**config.mk**
```make
export PLATFORM = ihp-sg13g2
export DESIGN_NAME = wave_seq_ctrl
export DESIGN_NICKNAME = d
export VERILOG_FILES = /design/src/rtl/wave_seq_ctrl.sv
export SDC_FILE = /design/constraint.sdc
export NUM_CORES = 1
export LEC_CHECK = 0
export ABC_CLOCK_PERIOD_IN_PS = 2050
export BUFFER_PORTS_ARGS = -buffer_cell sg13g2_buf_2
export CORE_ASPECT_RATIO = 0.7
export CORE_UTILIZATION = 59
export DETAILED_ROUTE_END_ITERATION = 10
export GPL_TIMING_DRIVEN = 0
export PLACE_DENSITY = 0.81
export SYNTH_ARGS = -nofsm -noshare
export SYNTH_HDL_FRONTEND = slang
export SYNTH_SLANG_ARGS = --single-unit
```
**constraint.sdc**
```tcl
create_clock -name Clock -period 2.05 [get_ports Clock]
set_clock_uncertainty 0.05 [all_clocks]
set_input_delay 0.205 -clock Clock [delete_from_list [all_inputs] [get_ports Clock]]
set_output_delay 0.205 -clock Clock [all_outputs]
set_load 0.02 [all_outputs]
```
**src/rtl/wave_seq_ctrl.sv**
```systemverilog
// Waveform playback sequencer: steps sample addresses at a divided rate
// for a programmed number of waveform periods, or continuously.
module wave_seq_ctrl #(
    parameter int ADDR_W  = 10,
    parameter int DIV_W   = 16,
    parameter int BURST_W = 8
) (
    input  logic               Clock,
    input  logic               Reset_n,
    input  logic               Trigger,
    input  logic               Stop,
    input  logic [DIV_W-1:0]   Div,
    input  logic [ADDR_W-1:0]  Length,
    input  logic [BURST_W-1:0] Burst_Count,
    output logic [ADDR_W-1:0]  Addr,
    output logic               Sample_EN,
    output logic               Reset_BAC,
    output logic               Busy,
    output logic               Done
);

    typedef enum logic [1:0] {
        S_IDLE,
        S_START,
        S_RUN,
        S_DONE
    } state_t;

    state_t state_q, state_d;

    logic [DIV_W-1:0]   div_s_q, div_s_d;
    logic [ADDR_W-1:0]  len_s_q, len_s_d;
    logic [BURST_W-1:0] burst_s_q, burst_s_d;

    logic [DIV_W-1:0]   div_q, div_d;
    logic [BURST_W-1:0] period_q, period_d;
    logic [ADDR_W-1:0]  addr_q, addr_d;
    logic               sample_en_q, sample_en_d;
    logic               reset_bac_q, reset_bac_d;
    logic               busy_q, busy_d;
    logic               done_q, done_d;

    logic               start_req;
    logic               run_hit;
    logic               period_end;
    logic               burst_end;
    logic [BURST_W:0]   period_inc;

    assign start_req  = Trigger && !Stop;
    assign run_hit    = (state_q == S_RUN) && (div_q == div_s_q);
    assign period_end = run_hit && (addr_q == len_s_q);
    assign period_inc = {1'b0, period_q} + (BURST_W + 1)'(1);
    assign burst_end  = period_end && (burst_s_q != '0)
                        && (period_inc == {1'b0, burst_s_q});

    always_ff @(posedge Clock) begin
        if (!Reset_n) begin
            state_q <= S_IDLE;
        end else begin
            state_q <= state_d;
        end
    end

    always_comb begin
        state_d = state_q;
        unique case (state_q)
            S_IDLE: begin
                if (start_req) begin
                    state_d = S_START;
                end
            end
            S_START: begin
                state_d = Stop ? S_IDLE : S_RUN;
            end
            S_RUN: begin
                if (Stop) begin
                    state_d = S_IDLE;
                end else if (burst_end) begin
                    state_d = S_DONE;
                end
            end
            S_DONE: begin
                state_d = S_IDLE;
            end
            default: begin
                state_d = S_IDLE;
            end
        endcase
    end

    // Outputs are computed from the next state so every port is a flop.
    always_comb begin
        div_s_d     = div_s_q;
        len_s_d     = len_s_q;
        burst_s_d   = burst_s_q;
        div_d       = '0;
        period_d    = period_q;
        addr_d      = addr_q;
        sample_en_d = 1'b0;
        reset_bac_d = 1'b1;
        busy_d      = 1'b0;
        done_d      = 1'b0;

        if (state_q == S_IDLE && start_req) begin
            div_s_d   = Div;
            len_s_d   = Length;
            burst_s_d = Burst_Count;
        end

        unique case (state_d)
            S_START: begin
                addr_d      = '0;
                period_d    = '0;
                reset_bac_d = 1'b0;
                busy_d      = 1'b1;
            end
            S_RUN: begin
                busy_d = 1'b1;
                if (state_q == S_RUN && !run_hit) begin
                    div_d = div_q + DIV_W'(1);
                end
                if (period_end) begin
                    addr_d = '0;
                    if (period_q != '1) begin
                        period_d = period_inc[BURST_W-1:0];
                    end
                end else if (run_hit) begin
                    addr_d = addr_q + ADDR_W'(1);
                end
                sample_en_d = (div_d == div_s_d);
            end
            S_DONE: begin
                addr_d = '0;
                done_d = 1'b1;
            end
            default: begin
            end
        endcase
    end

    always_ff @(posedge Clock) begin
        if (!Reset_n) begin
            div_s_q     <= '0;
            len_s_q     <= '0;
            burst_s_q   <= '0;
            div_q       <= '0;
            period_q    <= '0;
            addr_q      <= '0;
            sample_en_q <= 1'b0;
            reset_bac_q <= 1'b1;
            busy_q      <= 1'b0;
            done_q      <= 1'b0;
        end else begin
            div_s_q     <= div_s_d;
            len_s_q     <= len_s_d;
            burst_s_q   <= burst_s_d;
            div_q       <= div_d;
            period_q    <= period_d;
            addr_q      <= addr_d;
            sample_en_q <= sample_en_d;
            reset_bac_q <= reset_bac_d;
            busy_q      <= busy_d;
            done_q      <= done_d;
        end
    end

    assign Addr      = addr_q;
    assign Sample_EN = sample_en_q;
    assign Reset_BAC = reset_bac_q;
    assign Busy      = busy_q;
    assign Done      = done_q;

endmodule
```
## After elaboration in Yosys (flattened, before gate mapping)

Cells that the tools add are included.
Widths: inputs -> output; s select.

- Add/subtract/negate cells: 3
- Eq/ne operators: 14
- Mux-type cells: 17
- Reduce and logical (&&, ||, !) cells: 18

Operators with widths:

| operator | number |
|---|---|
| $mux 16 | 3 |
| $eq 16x16->1 | 2 |
| $mux 10 | 2 |
| $pmux 10 s2 | 1 |
| $add 16x1->16 const B | 1 |
| $mux 8 | 2 |
| $pmux 8 s2 | 1 |
| $add 10x1->10 const B | 1 |
| $eq 10x10->1 | 1 |
| $add 8x1->9 const B | 1 |
| $eq 9x8->1 | 1 |
| $eq 2x2->1 const B | 4 |
| $mux 2 | 4 |
| $ne 8x8->1 const B | 1 |
| $pmux 2 s4 | 1 |
| $reduce_bool 8->1 | 1 |
| $logic_and 1x1->1 | 7 |
| $eq 2x1->1 const B | 2 |
| $ne 2x2->1 const B | 2 |
| $reduce_and 2->1 | 2 |
| $reduce_bool 2->1 | 2 |
| $reduce_or 2->1 | 2 |
| $mux 1 | 3 |
| $ne 3x3->1 const B | 1 |
| 3 further kinds | 4 |

- Register bits: 74
- Output and inout port bits: 14
- Word-level logic and storage cells: 63

## Longest topological paths before layout

Gate-level depths: netlist of run 1.

- Depth after elaboration: 12
- Depth in mapped cells: 12
- Depth with buffers taken out: 9

## Worst setup path before layout of run 1

OpenSTA, ideal clock, no wires.

- Path type: reg2reg
- Start point: reg div_q[11]
- End point: reg sample_en_q (netlist: Sample_EN)
- Library setup time: 138 ps
- Arrival: 1510 ps
- Required time: 1862 ps
- Setup slack: 352 ps
- Stages on the path, launching flop included: 12
- Period minus slack after synthesis: 1698 ps
- Cell sequence: dfrbpq_1 > buf_16 > xor2_1 > nor4_2 > nand4_1 > nor2b_1 > buf_8 > or4_1 > a22oi_1 > nand3_1 > or4_1 > a221oi_1

- Cells in the longest elaborated chain, start to end: 10
- Elaborated cells between the ends (all ways): 16
- Classes of those cells: add/sub (1); eq/ne (3); mux (5); reduce/logical (7)

Ends and longest elaborated chain:

| item | RTL line | RTL |
|---|---|---|
| start: declaration | 35 | `logic [DIV_W-1:0] div_q, div_d;` |
| start signal: assignment | 157 | `div_q <= div_d;` |
| branches (longest 10 deep; another with $add 16x1->16) | -- |  |
| end signal: assignment | 160 | `sample_en_q <= sample_en_d;` |
| end: declaration | 38 | `logic sample_en_q, sample_en_d;` |

Parallel ways; which one is timed is not known. The select of a mux whose other input is x is not followed.
A chain may end at the register's enable or synchronous reset.

## Worst setup path in the final report of run 1

- Start point: reg div_q[5]
- End point: reg sample_en_q (netlist: Sample_EN)

Same word-level chain as after synthesis.

==> flow_results.xml, run 1 <==
<?xml version="1.0" encoding="UTF-8"?>
<metrics>
  <group name="setup_path">
    <metric name="crit_path_end_kind" unit="">register</metric>
    <metric name="rr_worst_depth" unit="">11</metric>
    <metric name="critical_path.startpoint_type" unit="">register</metric>
    <metric name="reg2reg_from" unit="">div_q[5]$_SDFF_PN0_</metric>
    <metric name="setup.worst_path.start" unit="">div_q[5]$_SDFF_PN0_</metric>
    <metric name="worst-endpoint-required" unit="ps">2180</metric>
    <metric name="crit_arrival" unit="ps">2140</metric>
    <metric name="crit_fanout" unit="">8</metric>
    <metric name="critPathKind" unit="">register to register</metric>
    <metric name="regToRegSetupSlack" unit="ps">40</metric>
    <metric name="reg2reg_to" unit="">Sample_EN$_SDFF_PN0_</metric>
  </group>
  <group name="pwr">
    <metric name="power-per-cell-area" unit="nW/um^2">328</metric>
    <metric name="max-vdd-ir-drop" unit="V">0.00485</metric>
    <metric name="power_leakage" unit="nW">262</metric>
  </group>
  <group name="cts">
    <metric name="cts-htree-levels" unit="">4</metric>
    <metric name="clkSinkCount" unit="">74</metric>
    <metric name="clockBufferDepth" unit="">2</metric>
    <metric name="tritoncts" unit="">done</metric>
    <metric name="clockRootBuffer" unit="">buf_4</metric>
    <metric name="clk-insertion-delay-late" unit="ps">330</metric>
    <metric name="clock_pin_transition_on_the_worst_setup_and_hold_timing_paths" unit="ps">30</metric>
    <metric name="cts_buffers" unit="">17</metric>
  </group>
  <group name="sta">
    <metric name="report.final.slew_viol_count" unit="">0</metric>
    <metric name="fin_crit" unit="ps">2010</metric>
    <metric name="post-route-period-util" unit="%">98.1</metric>
    <metric name="setup_ws" unit="ps">40.0</metric>
    <metric name="max_slew.worst_pin.slew" unit="ps">301</metric>
    <metric name="max_clock_freq" unit="MHz">498</metric>
    <metric name="totalNegativeSetupSlack" unit="ps">0</metric>
    <metric name="fanout_violations" unit="">1</metric>
    <metric name="finalSetupViolCount" unit="">0</metric>
    <metric name="timing.max_slew.rel_slack" unit="%">88.0</metric>
    <metric name="finalHoldViolCount" unit="">0</metric>
  </group>
  <group name="logic_synthesis">
    <metric name="synthesis.yosys.warnings" unit="">1</metric>
    <metric name="area_contributors_post_synth" unit="">dfrbpq_1, xor2_1, xnor2_1, mux2_1, nor2_1</metric>
    <metric name="synth-main-ff-cell" unit="">dfrbpq_1</metric>
    <metric name="synth_top_area_share" unit="%">45.7</metric>
    <metric name="synthTopCellsByCount" unit="">dfrbpq_1, nor2_1, xor2_1, nand2_1, nand2b_1</metric>
    <metric name="postSynthRegisterBits" unit="">74</metric>
    <metric name="synthMostInstantiatedCell" unit="">dfrbpq_1</metric>
    <metric name="netlist.top_cell.by_area" unit="">dfrbpq_1</metric>
    <metric name="syn_area_per_cell" unit="um^2">16.8</metric>
    <metric name="yosys.cell_types.count" unit="">35</metric>
    <metric name="mappedNetlistArea" unit="um^2">7930</metric>
    <metric name="synth_sequential_area_ratio" unit="%">45.7</metric>
    <metric name="synthesis.instances" unit="">472</metric>
  </group>
  <group name="placed_design">
    <metric name="place_worst_setup_slack" unit="ps">-499</metric>
    <metric name="numPortBuffers" unit="">51</metric>
    <metric name="hpwlAfterDp" unit="mm">11.9</metric>
    <metric name="gpl.final_weighted_congestion" unit="">0.485</metric>
  </group>
  <group name="floorplan">
    <metric name="fp-row-count" unit="">25</metric>
    <metric name="top_level_ports" unit="">52</metric>
    <metric name="die_area" unit="um^2">22900</metric>
    <metric name="die_span_x" unit="um">174</metric>
    <metric name="initial_core_util" unit="%">60.7</metric>
    <metric name="die_h" unit="um">132</metric>
    <metric name="nWellTaps" unit="">0</metric>
    <metric name="core_area" unit="um^2">13100</metric>
  </group>
  <group name="global_routing">
    <metric name="grt_max_degree" unit="">17</metric>
    <metric name="grt.overflow.total" unit="">0</metric>
    <metric name="antenna_found_initial" unit="">0</metric>
    <metric name="track_usage" unit="%">9.64</metric>
    <metric name="first_global_vias" unit="">3807</metric>
    <metric name="grt_pass1_wl" unit="mm">25.2</metric>
  </group>
  <group name="finish">
    <metric name="n_antenna_cell" unit="">0</metric>
    <metric name="fillcell_total" unit="">523</metric>
    <metric name="fin_nets" unit="">701</metric>
    <metric name="area_growth" unit="%">26.8</metric>
    <metric name="multi_input_area" unit="um^2">3930</metric>
    <metric name="seqCellArea" unit="um^2">3630</metric>
    <metric name="final_layout_size_suffix_gt1_share" unit="%">16.8</metric>
  </group>
  <group name="outcome">
    <metric name="outcome" unit="">complete, but fails checks</metric>
    <metric name="failing_checks" unit="">max-fanout violations</metric>
  </group>
  <group name="worst_hold_path">
    <metric name="hold_path_depth" unit="">3</metric>
    <metric name="class_of_the_tightest_hold_or_removal_check" unit="">input port to register</metric>
    <metric name="holdCritStartpoint" unit="">Length[9]</metric>
    <metric name="worst_min_delay_path_endpoint" unit="">len_s_q[9]$_SDFFE_PN0P_</metric>
  </group>
  <group name="drt">
    <metric name="initialDrtViolationCount" unit="">322</metric>
    <metric name="detailroute.wirelength.metal3" unit="mm">7.27</metric>
    <metric name="route.detailed.wl_per_inst" unit="um">24.9</metric>
    <metric name="wirelength" unit="mm">16.6</metric>
    <metric name="wl_metal2" unit="mm">8.55</metric>
    <metric name="via_per_inst" unit="">5.79</metric>
    <metric name="route.antenna.remaining_nets" unit="">0</metric>
    <metric name="drc" unit="">0</metric>
    <metric name="drt-pass1-iter-count" unit="">4</metric>
    <metric name="metal4RoutedLength" unit="um">749</metric>
    <metric name="vias" unit="">3860</metric>
  </group>
  <group name="job">
    <metric name="timing.max_cap.violations" unit="">0</metric>
  </group>
</metrics>
==> cells in the final DEF (no fill, tap or decap), types with 17 or more instances in the layout <==
cell type / count
xor2_1: 38
nand2b_1: 34
dlygate4sd3_1: 17
mux2_1: 18
buf_2: 65
a21oi_1: 29
tiehi: 74
dfrbpq_1: 70
xnor2_1: 29
nor2_1: 46
and2_1: 20
nand2_1: 37
buf_8: 22
buf_1: 32
==> worst max-delay path by stage <==
stage | endpoint | cells after the start
floorplan | Sample_EN$_SDFF_PN0_ | 11
global placement | Sample_EN$_SDFF_PN0_ | 10
detailed placement | burst_s_q[7]$_SDFFE_PN0P_ | 14
CTS | Sample_EN$_SDFF_PN0_ | 14
global route | period_q[6]$_SDFFE_PN0P_ | 11
finish | Sample_EN$_SDFF_PN0_ | 11
==> where the power goes <==
group          total [mW]  internal [mW]  switching, mW
Sequential           2.01           1.99         0.0178
Clock                1.00          0.596          0.405
Combinational       0.286          0.146          0.139
Total                3.30           2.74          0.563
==> timing repair <==
item                                    in CTS  in global routing
endpoints found under the setup margin      53                 32
hold endpoints to repair                    16                  1
pin swaps                                    6                 13
cloned                                       0                  0
gates resized for setup                     22                 24
setup buffers                                1                 15
hold buffers                                16                  1
==> final cells by class <==
| cell class | count | area share (%) |
|---|---|---|
| tie | 74 | 5.34 |
| sequential | 74 | 36.1 |
| timing repair buffer | 103 | 11.9 |
| inverter | 9 | 0.487 |
| buffer | 25 | 2.83 |
| clock buffer | 17 | 3.90 |
| multi-input combinational | 359 | 39.1 |
| clock inverter | 6 | 0.325 |
==> per-stage QoR <==
step	total power [mW]	cells	area (um^2)	hold WS [ps]	utilization (%)
after floorplan	2.19	545	8460	222	-
after global placement	2.25	596	8930	238	68.3
after detailed placement	2.27	615	9060	256	69.4
after CTS	3.28	655	9840	0.570	75.3
after global routing	3.39	667	10100	5.86	77.0
final	3.30	667	10100	21.5	77.0
==> critical path, cell delays in order (launching register included) <==
cell,delay [ps]
dfrbpq_1,230
xor2_1,150
nor4_1,220
nand4_1,180
nor2b_2,140
buf_8,90
buf_16,80
buf_16,70
a221oi_1,190
nand3_1,130
or4_1,220
a221oi_1,110
==> cells by family after synthesis <==
group / after synthesis / synth area share [%]
and+or+nand+nor: 215 / 24.4
xor gates and xnor gates: 67 / 12.3
buffers and inverters: 38 / 5.22
muxes: 22 / 5.54
AOI/OAI and AO/OA: 55 / 6.77
DFF: 74 / 45.7
other: 1 / 0.0915
==> metal layers <==
metal / up-vias / track usage, % / part of all wire (%)
Metal1: 1962 / - / -
Metal2: 1749 / 24.2 / 52
Metal5: - / 0 / 0.084
Metal4: 2 / 0.140 / 4.5
Metal3: 147 / 15.3 / 44
==> registers in the layout (all words and copies together) (netlist names) <==
register   cells
len_s_q       10
Sample_EN      1
state_q        2
burst_s_q      8
Done           1
div_q         16
period_q       8
Reset_BAC      1
Addr          10
div_s_q       16
Busy           1
Power figures use the tool's default switching activity.
==> inputs of run 2 (changes only) <==
--- a/config.mk
+++ b/config.mk
@@ -12,6 +12,7 @@
 export DETAILED_ROUTE_END_ITERATION = 10
 export GPL_TIMING_DRIVEN = 0
 export PLACE_DENSITY = 0.81
+export SETUP_SLACK_MARGIN = 0.1
 export SYNTH_ARGS = -nofsm -noshare
 export SYNTH_HDL_FRONTEND = slang
 export SYNTH_SLANG_ARGS = --single-unit
==> flow_results.xml, run 2 (synthesis gave the netlist of run 1 again) <==
<?xml version="1.0" encoding="UTF-8"?>
<metrics>
  <group name="outcome">
    <metric name="outcome" unit="">complete, but fails checks</metric>
    <metric name="failing_checks" unit="">max-fanout violations, negative setup slack</metric>
  </group>
  <group name="finish">
    <metric name="final_layout_size_suffix_gt1_share" unit="%">19.8</metric>
    <metric name="n_antenna_cell" unit="">0</metric>
    <metric name="layout_commonest_cell" unit="">tiehi</metric>
    <metric name="top_regs" unit="">div_q x16, div_s_q x16</metric>
    <metric name="fillcell_total" unit="">472</metric>
    <metric name="layout.cells.most_common_list" unit="">tiehi, dfrbpq_1, buf_2, buf_1, xor2_1</metric>
    <metric name="multi_input_area" unit="um^2">3980</metric>
    <metric name="final_core_utilization" unit="%">80.7</metric>
    <metric name="fin_nets" unit="">727</metric>
    <metric name="area_growth" unit="%">32.8</metric>
    <metric name="seqCellArea" unit="um^2">3630</metric>
  </group>
  <group name="sta">
    <metric name="post-route-period-util" unit="%">103</metric>
    <metric name="setup_ws" unit="ps">-60.3</metric>
    <metric name="timing.max_slew.rel_slack" unit="%">89.8</metric>
    <metric name="fin_crit" unit="ps">2110</metric>
    <metric name="grt_setup_unrepaired" unit="">yes</metric>
    <metric name="totalNegativeSetupSlack" unit="ps">-134</metric>
    <metric name="finalHoldViolCount" unit="">0</metric>
    <metric name="finalSetupViolCount" unit="">5</metric>
    <metric name="max_slew.worst_pin.slew" unit="ps">255</metric>
    <metric name="fanout_violations" unit="">1</metric>
    <metric name="max_clock_freq" unit="MHz">474</metric>
    <metric name="report.final.slew_viol_count" unit="">0</metric>
  </group>
  <group name="drt">
    <metric name="initialDrtViolationCount" unit="">367</metric>
    <metric name="route.antenna.remaining_nets" unit="">0</metric>
    <metric name="wl_metal2" unit="mm">9.66</metric>
    <metric name="detailroute.wirelength.metal3" unit="mm">8.03</metric>
    <metric name="vias" unit="">4202</metric>
    <metric name="metal4RoutedLength" unit="mm">1.28</metric>
    <metric name="wirelength" unit="mm">19.0</metric>
    <metric name="route.detailed.wl_per_inst" unit="um">27.4</metric>
    <metric name="drc" unit="">0</metric>
    <metric name="drt-pass1-iter-count" unit="">4</metric>
    <metric name="via_per_inst" unit="">6.06</metric>
  </group>
  <group name="cts">
    <metric name="clock_pin_transition_on_the_worst_setup_and_hold_timing_paths" unit="ps">30</metric>
    <metric name="tritoncts" unit="">done</metric>
    <metric name="clk-insertion-delay-late" unit="ps">330</metric>
    <metric name="clkSinkCount" unit="">74</metric>
    <metric name="clockRootBuffer" unit="">buf_4</metric>
    <metric name="clockBufferDepth" unit="">2</metric>
    <metric name="cts-htree-levels" unit="">4</metric>
    <metric name="cts_buffers" unit="">17</metric>
  </group>
  <group name="setup_path">
    <metric name="rr_worst_depth" unit="">12</metric>
    <metric name="crit_fanout" unit="">6</metric>
    <metric name="worst-endpoint-required" unit="ps">2180</metric>
    <metric name="reg2reg_to" unit="">Sample_EN$_SDFF_PN0_</metric>
    <metric name="crit_arrival" unit="ps">2240</metric>
    <metric name="critPathKind" unit="">register to register</metric>
    <metric name="reg2reg_from" unit="">div_q[5]$_SDFF_PN0_</metric>
    <metric name="crit_path_end_kind" unit="">register</metric>
    <metric name="critical_path.startpoint_type" unit="">register</metric>
    <metric name="setup.worst_path.start" unit="">div_q[5]$_SDFF_PN0_</metric>
    <metric name="regToRegSetupSlack" unit="ps">-60</metric>
  </group>
  <group name="floorplan">
    <metric name="initial_core_util" unit="%">60.7</metric>
    <metric name="die_span_x" unit="um">174</metric>
    <metric name="die_area" unit="um^2">22900</metric>
    <metric name="nWellTaps" unit="">0</metric>
    <metric name="die_h" unit="um">132</metric>
    <metric name="fp-row-count" unit="">25</metric>
    <metric name="core_area" unit="um^2">13100</metric>
    <metric name="top_level_ports" unit="">52</metric>
  </group>
  <group name="pwr">
    <metric name="max-vdd-ir-drop" unit="V">0.00496</metric>
    <metric name="total_power" unit="mW">3.33</metric>
    <metric name="power-per-cell-area" unit="nW/um^2">316</metric>
    <metric name="power_leakage" unit="nW">247</metric>
  </group>
  <group name="global_routing">
    <metric name="grt_max_degree" unit="">17</metric>
    <metric name="antenna_found_initial" unit="">0</metric>
    <metric name="grt.overflow.total" unit="">0</metric>
    <metric name="grt_util_metal3" unit="%">15.9</metric>
    <metric name="first_global_vias" unit="">3896</metric>
    <metric name="grt_pass1_wl" unit="mm">26.0</metric>
    <metric name="track_usage" unit="%">9.96</metric>
    <metric name="grt-busiest-layer" unit="">Metal2</metric>
    <metric name="grt_util_metal2" unit="%">24.7</metric>
    <metric name="groute.layer.metal4.usage" unit="%">0.421</metric>
  </group>
  <group name="placed_design">
    <metric name="hpwlAfterDp" unit="mm">11.9</metric>
    <metric name="numPortBuffers" unit="">51</metric>
    <metric name="place_worst_setup_slack" unit="ps">-499</metric>
    <metric name="gpl.final_weighted_congestion" unit="">0.485</metric>
  </group>
  <group name="worst_hold_path">
    <metric name="class_of_the_tightest_hold_or_removal_check" unit="">input port to register</metric>
    <metric name="holdCritStartpoint" unit="">Length[9]</metric>
    <metric name="hold_path_depth" unit="">3</metric>
    <metric name="worst_min_delay_path_endpoint" unit="">len_s_q[9]$_SDFFE_PN0P_</metric>
  </group>
  <group name="job">
    <metric name="timing.max_cap.violations" unit="">0</metric>
  </group>
</metrics>
-- run 2: changes by cell type in the layout (fill, tap and decap cells not counted), moves of 2 or more --
cell	previous run	this run
nand2_1	37	33
buf_16	4	8
nor2_1	46	37
buf_8	22	25
buf_1	32	44
nor2_2	2	11
dfrbpq_2	4	2
dfrbpq_1	70	72
nand2_2	0	4
buf_4	5	11
-- run 2: through the flow --
stage	cell area (um^2)	hold slack [ps]	std cells
floorplan	8460	222	545
detailed placement	9060	256	615
finish	10500	20.5	693
CTS	10100	0.570	662
global placement	8930	238	596
global route	10500	1.40	693
-- run 2: layout make-up --
class,instances,share of cell area (%)
repair buffers,125,14.2
multi-input cells,359,37.8
inverters,9,0.465
tie cells,74,5.10
clock buffers,17,3.72
plain buffers,29,4.03
clock inverters,6,0.310
flip-flops and latches,74,34.4
-- run 2: worst max path at each step --
stage | endpoint | slack, ps | depth (start not counted)
final | Sample_EN$_SDFF_PN0_ | -60 | 12
after CTS | Sample_EN$_SDFF_PN0_ | 70 | 14
after global placement | Sample_EN$_SDFF_PN0_ | 50 | 10
after detailed placement | burst_s_q[7]$_SDFFE_PN0P_ | -500 | 14
after floorplan | Sample_EN$_SDFF_PN0_ | 350 | 11
after global routing | Sample_EN$_SDFF_PN0_ | -110 | 12
-- run 2: repair_timing --
item / 4_1_cts / 5_1_grt
endpoints found under the setup margin: 57 / 40
hold endpoints to repair: 16 / 1
setup buffers: 8 / 30
pin swaps: 13 / 23
resized for setup: 38 / 38
hold buffers: 16 / 1
-- run 2: critical path, stage by stage, from the launching register on --
cell and delay (ps):
dfrbpq_1 230, xor2_1 150, nor4_1 250, nand4_1 190, nor2b_2 140, buf_8 90
buf_16 70, buf_16 70, buf_16 70, a221oi_1 190, nand3_1 130, or4_1 210
a221oi_1 110
-- run 2: metal layers --
layer,vias to the layer above,part of all wire (%)
Metal1,2010,-
Metal2,1924,51
Metal3,261,42
Metal4,7,6.7
Metal5,-,0.24
-- run 2: where the power goes --
part / internal (mW) / switching [mW]
sequential: 1.99 / 0.0184
combinational: 0.155 / 0.153
clock: 0.596 / 0.413
total: 2.74 / 0.584
